[src/rtl/uart_rx.sv]
// ---------------------------------------------------------------------------
// uart_rx -- oversampling UART receiver with a one-byte holding register.
//
// A frame is one start bit (low), N data bits (LSB first) and one stop bit
// (high). The line is sampled OS times per bit. A free-running divider
// produces the sample tick once every DVSR clocks.
//
// Parameters
//   N     data bits per frame (5..8)
//   OS    sample ticks per bit (even, >= 4)
//   DVSR  clk cycles per sample tick (>= 2)
//
// Ports
//   clk        in   system clock, rising-edge active
//   rst        in   asynchronous active-low reset
//   rx         in   serial line, idle high, asynchronous to clk
//   rd         in   consumer pop / acknowledge of the held byte
//   dout       out  received byte, meaningful while valid = 1
//   valid      out  holding register full
//   frame_err  out  one-cycle pulse: stop bit sampled low
//   overrun    out  one-cycle pulse: good frame dropped, holding register full
// ---------------------------------------------------------------------------
module uart_rx #(
  parameter int N    = 8,
  parameter int OS   = 16,
  parameter int DVSR = 163
) (
  input  logic         clk,
  input  logic         rst,
  input  logic         rx,
  input  logic         rd,
  output logic [N-1:0] dout,
  output logic         valid,
  output logic         frame_err,
  output logic         overrun
);

  localparam int CW = $clog2(DVSR);
  localparam int SW = $clog2(OS);
  localparam int NW = $clog2(N);

  localparam logic [CW-1:0] CNT_MAX = CW'(DVSR - 1);
  localparam logic [SW-1:0] S_LAST  = SW'(OS - 1);
  localparam logic [SW-1:0] S_MID   = SW'(OS / 2 - 1);
  localparam logic [NW-1:0] N_LAST  = NW'(N - 1);

  localparam logic [1:0] IDLE  = 2'd0;
  localparam logic [1:0] START = 2'd1;
  localparam logic [1:0] DATA  = 2'd2;
  localparam logic [1:0] STOP  = 2'd3;

  // Synchronizer and edge-detect history. All reset to the idle line level
  // so that a line already low at reset release never looks like an edge.
  logic sync1_q, sync1_d;
  logic sync2_q, sync2_d;
  logic rx_prev_q, rx_prev_d;
  logic rx_s;

  logic [CW-1:0] cnt_q, cnt_d;
  logic          tick;

  logic [1:0]    state_q, state_d;
  logic [SW-1:0] s_q, s_d;
  logic [NW-1:0] n_q, n_d;
  logic [N-1:0]  sh_q, sh_d;

  logic [N-1:0]  dout_q, dout_d;
  logic          valid_q, valid_d;
  logic          ferr_q, ferr_d;
  logic          ovr_q, ovr_d;

  assign rx_s = sync2_q;
  assign tick = (cnt_q == CNT_MAX);

  always_comb begin
    sync1_d   = rx;
    sync2_d   = sync1_q;
    rx_prev_d = rx_s;
    cnt_d     = tick ? '0 : cnt_q + 1'b1;
  end

  always_comb begin
    state_d = state_q;
    s_d     = s_q;
    n_d     = n_q;
    sh_d    = sh_q;
    dout_d  = dout_q;
    valid_d = valid_q;
    ferr_d  = 1'b0;
    ovr_d   = 1'b0;

    // A pop empties the holding register; a load in the same cycle below
    // overrides this, so the register stays full with the new byte.
    if (rd && valid_q) begin
      valid_d = 1'b0;
    end

    case (state_q)
      IDLE: begin
        // Only a genuine 1->0 transition starts a frame; a line that is
        // merely held low (break, stuck line) is ignored.
        if (rx_prev_q && !rx_s) begin
          state_d = START;
          s_d     = '0;
        end
      end

      START: begin
        if (tick) begin
          if (s_q == S_MID) begin
            // Middle of the start bit: still low means a real start bit,
            // high means a glitch and the receiver quietly returns to idle.
            if (!rx_s) begin
              state_d = DATA;
              s_d     = '0;
              n_d     = '0;
            end else begin
              state_d = IDLE;
            end
          end else begin
            s_d = s_q + 1'b1;
          end
        end
      end

      DATA: begin
        if (tick) begin
          if (s_q == S_LAST) begin
            s_d  = '0;
            sh_d = {rx_s, sh_q[N-1:1]};
            if (n_q == N_LAST) begin
              state_d = STOP;
            end else begin
              n_d = n_q + 1'b1;
            end
          end else begin
            s_d = s_q + 1'b1;
          end
        end
      end

      STOP: begin
        if (tick) begin
          if (s_q == S_LAST) begin
            state_d = IDLE;
            s_d     = '0;
            if (rx_s) begin
              // Good frame: load if there is room, counting a same-cycle
              // pop as room; otherwise drop it and keep the held byte.
              if (!valid_q || rd) begin
                dout_d  = sh_q;
                valid_d = 1'b1;
              end else begin
                ovr_d = 1'b1;
              end
            end else begin
              ferr_d = 1'b1;
            end
          end else begin
            s_d = s_q + 1'b1;
          end
        end
      end

      default: begin
        state_d = IDLE;
        s_d     = '0;
        n_d     = '0;
      end
    endcase
  end

  always_ff @(posedge clk or negedge rst) begin
    if (!rst) begin
      sync1_q   <= 1'b1;
      sync2_q   <= 1'b1;
      rx_prev_q <= 1'b1;
      cnt_q     <= '0;
      state_q   <= IDLE;
      s_q       <= '0;
      n_q       <= '0;
      sh_q      <= '0;
      dout_q    <= '0;
      valid_q   <= 1'b0;
      ferr_q    <= 1'b0;
      ovr_q     <= 1'b0;
    end else begin
      sync1_q   <= sync1_d;
      sync2_q   <= sync2_d;
      rx_prev_q <= rx_prev_d;
      cnt_q     <= cnt_d;
      state_q   <= state_d;
      s_q       <= s_d;
      n_q       <= n_d;
      sh_q      <= sh_d;
      dout_q    <= dout_d;
      valid_q   <= valid_d;
      ferr_q    <= ferr_d;
      ovr_q     <= ovr_d;
    end
  end

  assign dout      = dout_q;
  assign valid     = valid_q;
  assign frame_err = ferr_q;
  assign overrun   = ovr_q;

endmodule

[config.mk]
export PLATFORM = asap7
export DESIGN_NAME = uart_rx
export DESIGN_NICKNAME = d
export VERILOG_FILES = /design/src/rtl/uart_rx.sv
export SDC_FILE = /design/constraint.sdc
export NUM_CORES = 1
export LEC_CHECK = 0
export BUFFER_PORTS_ARGS = -buffer_cell BUFx3_ASAP7_75t_R
export CORE_MARGIN = 1
export CORE_UTILIZATION = 40
export CORNER = WC
export DETAILED_ROUTE_END_ITERATION = 12
export PLACE_DENSITY = 0.57
export SETUP_SLACK_MARGIN = 50.0
export SYNTH_ARGS = -nofsm -noshare
export SYNTH_HDL_FRONTEND = slang
export SYNTH_SLANG_ARGS = --single-unit
[constraint.sdc]
# times in ps, capacitances in fF
create_clock -name clk -period 510 [get_ports clk]
set_input_delay 25.5 -clock clk [delete_from_list [all_inputs] [get_ports clk]]
set_output_delay 25.5 -clock clk [all_outputs]
set_load 1 [all_outputs]
# Word level (Yosys, flattened, before mapping)
# Index checks and enable logic that the tools add are counted.
dict set report word_totals {
  register_bits 39
  input_bits 4
  out_inout_bits 11
  word_cells 87
}
dict set report op_classes {
  addsub 3
  eq_ne 19
  n_mux 40
  n_reduce_logical 13
}
# op n
set op_table {}
lappend op_table {{2-to-1 mux 4 bit} 6}
lappend op_table {{inequality test 2 bit, second input constant} 10}
lappend op_table {{2-to-1 mux 2 bit} 9}
lappend op_table {{2-to-1 mux 3 bit} 6}
lappend op_table {{2-to-1 mux 1 bit} 15}
lappend op_table {{one-hot mux 4 bit (3 select lines)} 1}
lappend op_table {{adder 8 x 1 -> 8 bit, second input constant} 1}
lappend op_table {{equality test 8 bit, second input constant} 1}
lappend op_table {{2-to-1 mux 8 bit} 1}
lappend op_table {{one-hot mux 2 bit (4 select lines)} 1}
lappend op_table {{AND reduction 8 bit} 1}
lappend op_table {{AND reduction 7 bit} 1}
lappend op_table {{one-hot mux 3 bit (2 select lines)} 1}
lappend op_table {{AND reduction 5 bit} 1}
lappend op_table {{adder 4 x 1 -> 4 bit, second input constant} 1}
lappend op_table {{equality test 2 bit, second input constant} 2}
lappend op_table {{equality test 4 x 3 -> 1 bit, second input constant} 1}
lappend op_table {{equality test 4 bit, second input constant} 1}
lappend op_table {{AND reduction 4 bit} 1}
lappend op_table {{adder 3 x 1 -> 3 bit, second input constant} 1}
lappend op_table {{equality test 3 bit, second input constant} 1}
lappend op_table {{inequality test 3 bit, second input constant} 1}
lappend op_table {{AND reduction 3 bit} 1}
lappend op_table {{equality test 2 x 1 -> 1 bit, second input constant} 1}
lappend op_table {{other kinds (7)} 9}

# Longest topological paths before layout
# Gate-level depths: netlist of run 1.
dict set report depth {
  word_depth 7
  mapped_depth 6
  ltp_nobuf 5
}

# Worst setup path after synthesis of run 1
# Ideal clock, no wire load.
dict set report synth_path {
  path_type {register to register}
  from {reg s_q[2]}
  to {reg dout_q[0] (netlist: dout[0])}
  setup_time_ps 39.1
  arrival_ps 400.5
  required_time_ps 470.9
  slack_ps 70.3
  stages_incl_launch_ff 6
  n_path_buf 0
  synth_period_minus_slack_ps 439.7
  path_cell_list {DFFASRHQNx1 -> OR4x1 -> OR3x1 -> OR5x1 -> AND2x2 -> AOI21x1}
}
dict set report synth_via {
  elab_chain_len 2
}
# item line
set synth_rtl {}
lappend synth_rtl {{start: declaration} 63} ;# logic [SW-1:0] s_q, s_d;
lappend synth_rtl {{start signal: assignment} 180} ;# s_q <= '0;
lappend synth_rtl {{start signal: assignment} 193} ;# s_q <= s_d;
lappend synth_rtl {{equality test 4 bit} 144} ;# if (s_q == S_LAST) begin
lappend synth_rtl {{AND reduction 5 bit (no source line)} --}
lappend synth_rtl {{end signal: assignment} 196} ;# dout_q <= dout_d;
lappend synth_rtl {{end: declaration} 67} ;# logic [N-1:0] dout_q, dout_d;
# No other way between the ends.
# A chain may end at the register's enable or synchronous reset.

# Worst setup path in the final report of run 1
dict set report layout_path {
  from {reg s_q[1]}
  to {reg dout_q[0] (netlist: dout[0])}
}
# Same word-level chain as after synthesis.

==> results.py, run 1 <==
metrics = {
    "synthesis": {
        "synth_seq_cells": 39,
        "async_flop_share_pct": 100.0,
        "yosys.area.top_type_share_pct": 52.19,
        "ys_types": 25,
        "synth_commonest_cells": "39 x DFFASRHQNx1, 34 x INVx1, 24 x AND2x2, 18 x AOI21x1, 10 x AND3x1",
        "ys_warn_count": 1,
        "ys.flop_type": "DFFASRHQNx1",
        "postSynthAreaPerCell_um2": 0.1460,
        "yosys.area.top_type": "DFFASRHQNx1",
        "syn-cell-area_um2": 28.33,
        "ys_seq_area_share_pct": 52.19,
        "synth_most_common_cell": "DFFASRHQNx1",
        "netlist_instances": 194,
        "ys_top_cells_by_area": "DFFASRHQNx1 52%, AND2x2 7.4%, AOI21x1 7.4%",
    },
    "grt": {
        "track_usage_pct": 5.669,
        "grt_pass1_vias": 1781,
        "grt_pass1_wl_um": 801,
        "grt_max_degree": 37,
        "grt_overflow": 0,
    },
    "final_layout": {
        "nFillCells": 371,
        "antenna_cells": 0,
        "layout-drive-gt1-share_pct": 27.82,
        "nets": 269,
        "regArea_um2": 14.78,
        "areaGrowthSynthToFinish_pct": 21.98,
        "multi_input_area_um2": 11.69,
        "final_cell_area_um2": 34.55,
    },
    "clock_network": {
        "cts_resized": 0,
        "postCtsSetupRepairBufs": 0,
        "clock_sinks": 39,
        "clkTransAtPathRegs_ps": 58,
        "clk_path_buf_depth": 2,
        "cts_buffers": 5,
        "cts_root_buf": "BUFx2",
        "h-tree-depth": 2,
        "clk_latency_ps": 82,
        "cts_tree": "done",
    },
    "power_and_ir_drop": {
        "power_frac_clock_pct": 43.9,
        "p_comb_share_pct": 5.4,
        "irDropWorstVdd_mv": 1.062,
        "switching_power_mw": 0.02857,
        "cellLeakagePower_nw": 368.7,
        "powerDensity_nw_per_um2": 2686,
        "share_seq_of_total_power_pct": 50.7,
        "internal_power_mw": 0.06387,
        "p_sw_share_pct": 30.78,
    },
    "timing": {
        "min_period_over_period_pct": 86.45,
        "final_max_slew_viol_count": 0,
        "fin_skew_ps": 8.963,
        "finalSetupTns_ps": 0,
        "setup_viol": 0,
        "period_needed_ps": 440.9,
        "max_freq_ghz": 2.268,
        "tightest_slew_ps": 236.9,
        "rsz0062_at_grt": "no",
        "finalHoldViolCount": 0,
        "worst_slack_ps": 69.12,
        "slew-limit-headroom_pct": 25.97,
    },
    "setup_path": {
        "cp.required_ps": 560,
        "path_cells": "OR4x1, OR3x1, OR5x1, AND2x2, AOI21x1",
        "crit_start": "s_q[1]",
        "worstPathArrival_ps": 490,
        "max_stage_delay_ps": 107,
        "rr_startpoint": "s_q[1]",
        "cp-end-kind": "register",
        "slowest_stage": "OR5x1",
        "cp_max_fo": 8,
        "worst_setup_path_start_kind": "register",
        "critPathBufInv": 0,
        "critical-path-top-delay-family": "simple AND/OR/NAND/NOR gates",
        "crit_type": "register to register",
        "reg2reg_slack_ps": 69,
    },
    "placement": {
        "place.gp.congestion": 0.5330,
        "io_buffers": 14,
        "dpl_cell_area_um2": 33.08,
        "place_ws_ps": 76.11,
        "hpwl_um": 342.3,
    },
    "floorplanning": {
        "ios": 15,
        "rows": 30,
        "initial_core_util_pct": 41.79,
        "die_h_um": 10.42,
        "dieArea_um2": 108.5,
        "die_x_um": 10.42,
        "core_area_um2": 67.80,
    },
    "drt": {
        "vias": 1931,
        "drc": 0,
        "drtPass1Iterations": 3,
        "drtAntennaViolNets": 0,
        "drtIter0Drc": 36,
        "routed_via_density": 5.923,
        "wl_per_cell_um": 1.445,
        "totalWireLength_um": 471,
    },
    "hold_path": {
        "worst_hold_startpoint": "rx",
        "hold_path.class": "input pin to register",
    },
    "job": {
        "cap_violations": 0,
    },
    "run_status": {
        "status": "finished clean",
    },
}
[power groups by stage]
stage,combinational [mW],sequential [mW],clock (mW)
after global routing,0.00538,0.0471,0.0436
after global placement,0.00394,0.0487,0
after CTS,0.00500,0.0471,0.0414
after floorplan,0.00241,0.0483,0
after detailed placement,0.00397,0.0487,0
final,0.00500,0.0471,0.0408
[state kept, by name (all words and copies together), names as in the netlist]
register,flops
cnt_q,8
dout,8
frame_err,1
n_q,3
overrun,1
rx_prev_d,1
rx_prev_q,1
s_q,4
sh_q,8
state_q,2
sync1_q,1
valid,1
[timing repair]
| action | CTS | global route |
|---|---|---|
| endpoints found under the setup margin | 0 | 0 |
| hold buffers | 10 | 0 |
| endpoints found under the hold margin | 42 | 0 |
[worst register-to-register path: cells and delay by family (launching register included)]
family | cells | stage delay (ps)
AOI/OAI and AO/OA | 1 | 17
DFF | 1 | 105
and+or+nand+nor | 4 | 288
[path summary, 6_finish.rpt]
check                      cells after the start   endpoint
setup reg to reg                               5    dout[0]
hold reg to reg                                1  rx_prev_d
setup / recovery                               5    dout[0]
min in group asynchronous                      5  rx_prev_q
max in group asynchronous                      5     n_q[2]
hold / removal                                 4    sync1_q
[cell usage in the layout (no fill, tap or decap), drive strengths merged]
master and instances:
OR2 1, XOR2 1, OR5 1, AO221 1, OA211 3, AND5 4
OR3 9, TIEHI 39, AND4 6, XNOR2 3, OA21 4, AND3 10
OAI21 3, INV 36, AOI21 18, NOR2 6, AOI22 1, NOR3 1
DFFASRHQN 39, NAND2 7, AO21 8, AND2 24, OR4 5, BUF 36
[metrics by stage]
stage / util [%] / total power [mW] / instances / hold slack (ps)
6_report: 50.97 / 0.09281 / 326 / 11.73
3_3_place_gp: 48.80 / 0.05260 / 308 / 30.30
3_5_place_dp: 48.80 / 0.05263 / 308 / 30.34
5_1_grt: 50.97 / 0.09610 / 326 / 4.443
4_1_cts: 50.97 / 0.09344 / 326 / 8.833
2_1_floorplan: - / 0.05075 / 232 / -17.34
[cell families (layout without fill, tap and decap cells)]
kind of cell | after synthesis | in the layout | synth area share [%]
other cells | 1 | 39 | 0.1544
xor+xnor | 4 | 4 | 2.265
simple gates | 74 | 74 | 24.19
flops | 39 | 39 | 52.19
compound gates | 38 | 38 | 14.82
buf+inv | 38 | 72 | 6.382
[per-layer routing]
metal  global-route usage (%)  vias up  wire [um]
M7                          0        -          0
M3                      11.16       63        234
M4                      1.848       13         29
M5                      1.653        0         10
M2                      13.07     1109        197
M1                          -      746          -
M6                          0        0          0
[layout make-up]
cell class	instances	area share (%)
tie cells	39	4.937
inverters	34	4.304
clock inverters	2	0.5063
well taps	60	5.063
clock buffers	6	1.646
multi-input cells	116	33.84
flip-flops and latches	39	42.78
repair buffers	30	6.920
Note: power is estimated with default switching activity, not from simulation.
==> run 2, diff against run 1 <==
--- a/config.mk
+++ b/config.mk
@@ -11,6 +11,7 @@
 export CORNER = WC
 export DETAILED_ROUTE_END_ITERATION = 12
 export PLACE_DENSITY = 0.57
+export RECOVER_POWER = 100
 export SETUP_SLACK_MARGIN = 50.0
 export SYNTH_ARGS = -nofsm -noshare
 export SYNTH_HDL_FRONTEND = slang
==> run 2 against run 1 <==
Against the previous run:
- final area down 0.55%
- non-clock buffer count unchanged
- clock power is essentially flat
- core utilization decreased by 0.28 points
- via count unchanged
- wire length rose by 0.21%
- setup slack got worse by 0.076 ps
- die area did not move
- critical path type unchanged
- largest power group unchanged
==> results.py, run 2 (synthesis gave the netlist of run 1 again) <==
metrics = {
    "timing": {
        "period_needed_ps": 441.0,
        "fin_skew_ps": 8.917,
        "rsz0062_at_grt": "no",
        "min_period_over_period_pct": 86.46,
        "slew-limit-headroom_pct": 25.97,
        "finalSetupTns_ps": 0,
        "max_freq_ghz": 2.268,
        "tightest_slew_ps": 236.9,
        "setup_viol": 0,
        "final_max_slew_viol_count": 0,
        "finalHoldViolCount": 0,
    },
    "setup_path": {
        "cp-end-kind": "register",
        "slowest_stage": "OR5x1",
        "path_depth": 5,
        "reg2reg_slack_ps": 69,
        "critical-path-top-delay-family": "simple AND/OR/NAND/NOR gates",
        "crit_type": "register to register",
        "critPathBufInv": 0,
        "max_stage_delay_ps": 107,
        "r2r_cells": 5,
        "cp_max_fo": 8,
        "worstPathArrival_ps": 491,
        "rr_startpoint": "s_q[1]",
        "worst_setup_path_start_kind": "register",
        "cp.required_ps": 560,
        "rr_endpoint": "dout[0]",
        "path_cells": "OR4x1, OR3x1, OR5x1, AND2x2, AOI21x1",
    },
    "grt": {
        "grt_pass1_wl_um": 801,
        "grt_pass1_vias": 1781,
        "grt_max_degree": 37,
        "grt_overflow": 0,
        "track_usage_pct": 5.669,
    },
    "drt": {
        "wl_per_cell_um": 1.448,
        "drc": 0,
        "drtIter0Drc": 36,
        "totalWireLength_um": 472,
        "drtAntennaViolNets": 0,
        "drtPass1Iterations": 3,
        "routed_via_density": 5.923,
        "vias": 1931,
    },
    "floorplanning": {
        "die_h_um": 10.42,
        "rows": 30,
        "initial_core_util_pct": 41.79,
        "die_x_um": 10.42,
        "ios": 15,
        "dieArea_um2": 108.5,
        "core_area_um2": 67.80,
    },
    "final_layout": {
        "nFillCells": 379,
        "multi_input_area_um2": 11.69,
        "layout-drive-gt1-share_pct": 27.82,
        "antenna_cells": 0,
        "areaGrowthSynthToFinish_pct": 21.31,
        "regArea_um2": 14.78,
        "nets": 269,
        "final_cell_area_um2": 34.37,
        "final_cell_mix": "39 x DFFASRHQNx1, 39 x TIEHIx1, 34 x INVx1, 34 x BUFx2, 24 x AND2x2",
    },
    "clock_network": {
        "cts_resized": 0,
        "cts_buffers": 5,
        "cts_root_buf": "BUFx2",
        "clk_path_buf_depth": 2,
        "clkTransAtPathRegs_ps": 58,
        "cts_tree": "done",
        "h-tree-depth": 2,
        "clk_latency_ps": 82,
        "clock_sinks": 39,
    },
    "power_and_ir_drop": {
        "irDropWorstVdd_mv": 1.061,
        "powerDensity_nw_per_um2": 2699,
        "cellLeakagePower_nw": 358.2,
    },
    "job": {
        "cap_violations": 0,
    },
    "placement": {
        "io_buffers": 14,
        "dpl_cell_area_um2": 33.08,
        "hpwl_um": 342.3,
        "place.gp.congestion": 0.5330,
    },
    "run_status": {
        "status": "finished clean",
    },
    "hold_path": {
        "worst_hold_startpoint": "rx",
        "whs_endpoint": "sync1_q",
        "hold_depth": 4,
        "hold_path.class": "input pin to register",
    },
}
==> run 2: cell count changes in the layout (fill, tap and decap cells not counted) <==
cell and change:
BUFx2 +13, BUFx3 -13
==> run 2: report_power, final <==
part	switching [mW]	leakage, nW	internal (mW)
combinational	0.00343	259	0.00122
sequential	0.000391	87.8	0.0466
clock	0.0248	11.8	0.0160
==> run 2: worst max-delay path by stage <==
stage	slack, ps	end	from
after CTS	67	dout[0]	s_q[1]
after floorplan	70	dout[0]	s_q[2]
after detailed placement	76	dout[5]	s_q[1]
final	69	dout[0]	s_q[1]
after global routing	54	dout[0]	s_q[2]
after global placement	77	dout[5]	s_q[1]
==> run 2: final cells by class <==
class	count	area share (%)
clock buffer	6	1.655
clock inverter	2	0.5091
inverter	34	4.328
multi-input combinational	116	34.03
sequential	39	43.02
tap	60	5.091
tie	39	4.964
timing repair buffer	30	6.406
==> run 2: metal layers <==
metal	wire length [um]	track usage, %
M6	0	0
M7	0	0
M4	26	1.848
M2	201	13.07
M5	10	1.653
M3	234	11.16
==> run 2: worst min-delay path, cell delays in order <==
cell and delay, ps:
BUFx2 23, BUFx2 26, BUFx2 26, BUFx2 26
==> run 2: stage by stage <==
| step | hold WS [ps] | util, % | cells | worst slack (ps) | total power [mW] |
|---|---|---|---|---|---|
| CTS | 8.833 | 50.97 | 326 | 67.05 | 0.09344 |
| finish | 13.59 | 50.69 | 326 | 69.04 | 0.09274 |
| global placement | 30.30 | 48.80 | 308 | 77.08 | 0.05260 |
| global route | 6.599 | 50.69 | 326 | 54.04 | 0.09602 |
| detailed placement | 30.34 | 48.80 | 308 | 76.11 | 0.05263 |
| floorplan | -17.34 | - | 232 | 70.35 | 0.05075 |
==> run 2: timing repair <==
item | CTS | global route
setup buffers | 0 | 0
endpoints found under the hold margin | 42 | 0
hold buffers | 10 | 0
==> run 3, diff against run 2 <==
--- a/config.mk
+++ b/config.mk
@@ -5,12 +5,13 @@
 export SDC_FILE = /design/constraint.sdc
 export NUM_CORES = 1
 export LEC_CHECK = 0
+export ABC_AREA = 1
 export BUFFER_PORTS_ARGS = -buffer_cell BUFx3_ASAP7_75t_R
 export CORE_MARGIN = 1
 export CORE_UTILIZATION = 40
 export CORNER = WC
 export DETAILED_ROUTE_END_ITERATION = 12
-export PLACE_DENSITY = 0.57
+export PLACE_DENSITY = 0.56
 export RECOVER_POWER = 100
 export SETUP_SLACK_MARGIN = 50.0
 export SYNTH_ARGS = -nofsm -noshare
==> run 3 against run 2 <==
Against the previous run:
- synthesized cell count up 19%
- sequential share of layout area fell by 5.3 points
- clock-buffer cell count rose by 1
- via count is 4.6% higher
- clock skew up 1.3 ps
- largest power group unchanged
- highest routed layer unchanged
==> results.py, run 3 <==
metrics = {
    "timing": {
        "final_max_slew_viol_count": 0,
        "min_period_over_period_pct": 84.22,
        "slew-limit-headroom_pct": 22.82,
        "max_freq_ghz": 2.328,
        "setup_viol": 0,
        "worst_slack_ps": 80.47,
        "finalHoldViolCount": 0,
        "fin_skew_ps": 10.24,
        "period_needed_ps": 429.5,
        "tightest_slew_ps": 247.0,
        "rsz0062_at_grt": "no",
        "finalSetupTns_ps": 0,
    },
    "synthesis": {
        "yosys.area.top_type_share_pct": 43.92,
        "async_flop_share_pct": 100.0,
        "ys_top_cells_by_area": "DFFASRHQNx1 44%, OAI21x1 9.7%, NAND2x1 8.1%",
        "netlist_instances": 231,
        "ys_warn_count": 1,
        "postSynthAreaPerCell_um2": 0.1457,
        "ys.flop_type": "DFFASRHQNx1",
        "synth_seq_cells": 39,
        "syn-cell-area_um2": 33.67,
        "ys_types": 28,
        "yosys.area.top_type": "DFFASRHQNx1",
        "synth_most_common_cell": "DFFASRHQNx1",
        "ys_seq_area_share_pct": 43.92,
        "synth_commonest_cells": "39 x DFFASRHQNx1, 31 x NAND2x1, 28 x OAI21x1, 27 x INVx1, 18 x NOR2x1",
    },
    "setup_path": {
        "crit_type": "register to register",
        "worst_setup_path_start_kind": "register",
        "cp_max_fo": 10,
        "max_stage_delay_ps": 159,
        "cp-end-kind": "register",
        "cp.required_ps": 560,
        "crit_top_cell": "OAI21x1",
        "path_cells": "INVx1, AND3x1, NAND3x2, OAI21x1, OAI21x1",
        "slowest_stage": "DFFASRHQNx1",
        "worstPathArrival_ps": 479,
    },
    "drt": {
        "routed_via_density": 5.549,
        "vias": 2020,
        "wl_per_cell_um": 1.382,
        "drtPass1Iterations": 2,
        "drtAntennaViolNets": 0,
        "drtIter0Drc": 43,
        "drc": 0,
        "totalWireLength_um": 503,
    },
    "clock_network": {
        "cts_root_buf": "BUFx2",
        "h-tree-depth": 2,
        "clk_latency_ps": 81,
        "clock_sinks": 39,
        "clkTransAtPathRegs_ps": 53,
        "cts_buffers": 5,
        "postCtsSetupRepairBufs": 0,
        "cts_resized": 0,
        "cts_tree": "done",
        "ctsHoldBuffers": 9,
        "clk_path_buf_depth": 2,
    },
    "power_and_ir_drop": {
        "powerDensity_nw_per_um2": 3647,
        "power_mw": 0.1428,
        "irDropWorstVdd_mv": 1.544,
        "cellLeakagePower_nw": 392.4,
    },
    "floorplanning": {
        "ios": 15,
        "initial_core_util_pct": 41.40,
        "die_x_um": 11.17,
        "dieArea_um2": 124.9,
        "core_area_um2": 81.31,
        "rows": 33,
        "die_h_um": 11.17,
    },
    "placement": {
        "place.gp.congestion": 0.5330,
        "dpl_cell_area_um2": 38.07,
        "place_ws_ps": 97.73,
        "io_buffers": 14,
        "hpwl_um": 381.7,
    },
    "final_layout": {
        "final_cell_area_um2": 39.15,
        "nets": 301,
        "areaGrowthSynthToFinish_pct": 16.28,
        "final_util_pct": 48.14,
        "final_cell_mix": "39 x DFFASRHQNx1, 39 x TIEHIx1, 32 x NAND2x1",
        "layout-drive-gt1-share_pct": 25.84,
        "antenna_cells": 0,
    },
    "grt": {
        "grt_overflow": 0,
        "grt_pass1_vias": 1911,
        "grt_max_degree": 37,
        "track_usage_pct": 5.490,
        "grt_pass1_wl_um": 886,
    },
    "job": {
        "cap_violations": 0,
    },
    "run_status": {
        "status": "finished clean",
    },
    "hold_path": {
        "hold_path.class": "input pin to register",
    },
}
==> run 3: cell types whose count changed in the layout (fill, tap and decap cells not counted), moves of 5 or more <==
cell | before | now
NAND2x1 | 7 | 32
AND2x2 | 24 | 9
NAND2x2 | 0 | 9
INVx1 | 34 | 28
NOR2x1 | 6 | 19
AOI21x1 | 18 | 5
AND4x1 | 6 | 1
BUFx2 | 34 | 28
NOR2x2 | 0 | 8
INVx2 | 0 | 6
OR4x1 | 5 | 0
NAND3x1 | 0 | 5
OAI21x1 | 3 | 28
==> run 3: cell type report <==
class                           instances  area (um^2)
Clock buffer                            7       0.7436
Inverter                               37        1.808
Clock inverter                          1      0.07290
Tie cell                               39        1.706
Fill cell                             446        42.17
Tap cell                               66        1.925
Multi-Input combinational cell        151        16.34
Timing Repair Buffer                   24        1.764
Sequential cell                        39        14.78
==> run 3: where the power goes <==
group          switching (mW)  internal [mW]  total, mW  leakage, nW
logic                  0.0348         0.0139     0.0490          302
clock network          0.0233         0.0201     0.0435         13.3
registers             0.00504         0.0452     0.0503         76.9
==> run 3: worst max-delay path, delay by kind of cell (launching register included) <==
| kind | cells | cell delay (ps) |
|---|---|---|
| DFF | 1 | 159 |
| and+or+nand+nor | 2 | 128 |
| AOI/OAI and AO/OA | 2 | 46 |
| buffers and inverters | 1 | 64 |
==> run 3: cell families (layout without fill, tap and decap cells) <==
group	count (synthesis)	after routing	synth area share, %
AND/OR/NAND/NOR	101	101	32.09
other	1	39	0.1299
flip-flops	39	39	43.92
XOR/XNOR	4	4	1.906
AO/OA/AOI/OAI	46	46	15.11
buffers and inverters	40	69	6.843
==> run 3: worst paths after layout <==
kind / cells after the start / startpoint / end / slack, ps
setup / recovery: 5 / state_q[1] / dout[0] / 80
hold / removal: 4 / rx / sync1_q / 16
setup reg to reg: 5 / state_q[1] / dout[0] / 80
hold reg to reg: 1 / sync1_q / rx_prev_d / 67
max in group asynchronous: 5 / rst / sh_q[1] / 367
min in group asynchronous: 5 / rst / sync1_q / 17
==> run 3: metrics by stage <==
step / instances / hold slack [ps]
2_1_floorplan: 269 / -17.34
5_1_grt: 364 / 9.764
3_5_place_dp: 347 / 30.55
3_3_place_gp: 347 / 30.26
6_report: 364 / 16.48
4_1_cts: 364 / 10.93
==> run 3: routing by layer <==
| layer | global-route usage (%) | part of all wire [%] | wire length, um | vias up |
|---|---|---|---|---|
| M4 | 1.461 | 5.6 | 28 | 13 |
| M6 | 0 | 0 | 0 | 0 |
| M7 | 0 | 0 | 0 | - |
| M1 | - | - | - | 814 |
| M5 | 1.450 | 2.2 | 11 | 0 |
| M3 | 10.67 | 48 | 240 | 70 |
| M2 | 13.27 | 44 | 222 | 1123 |
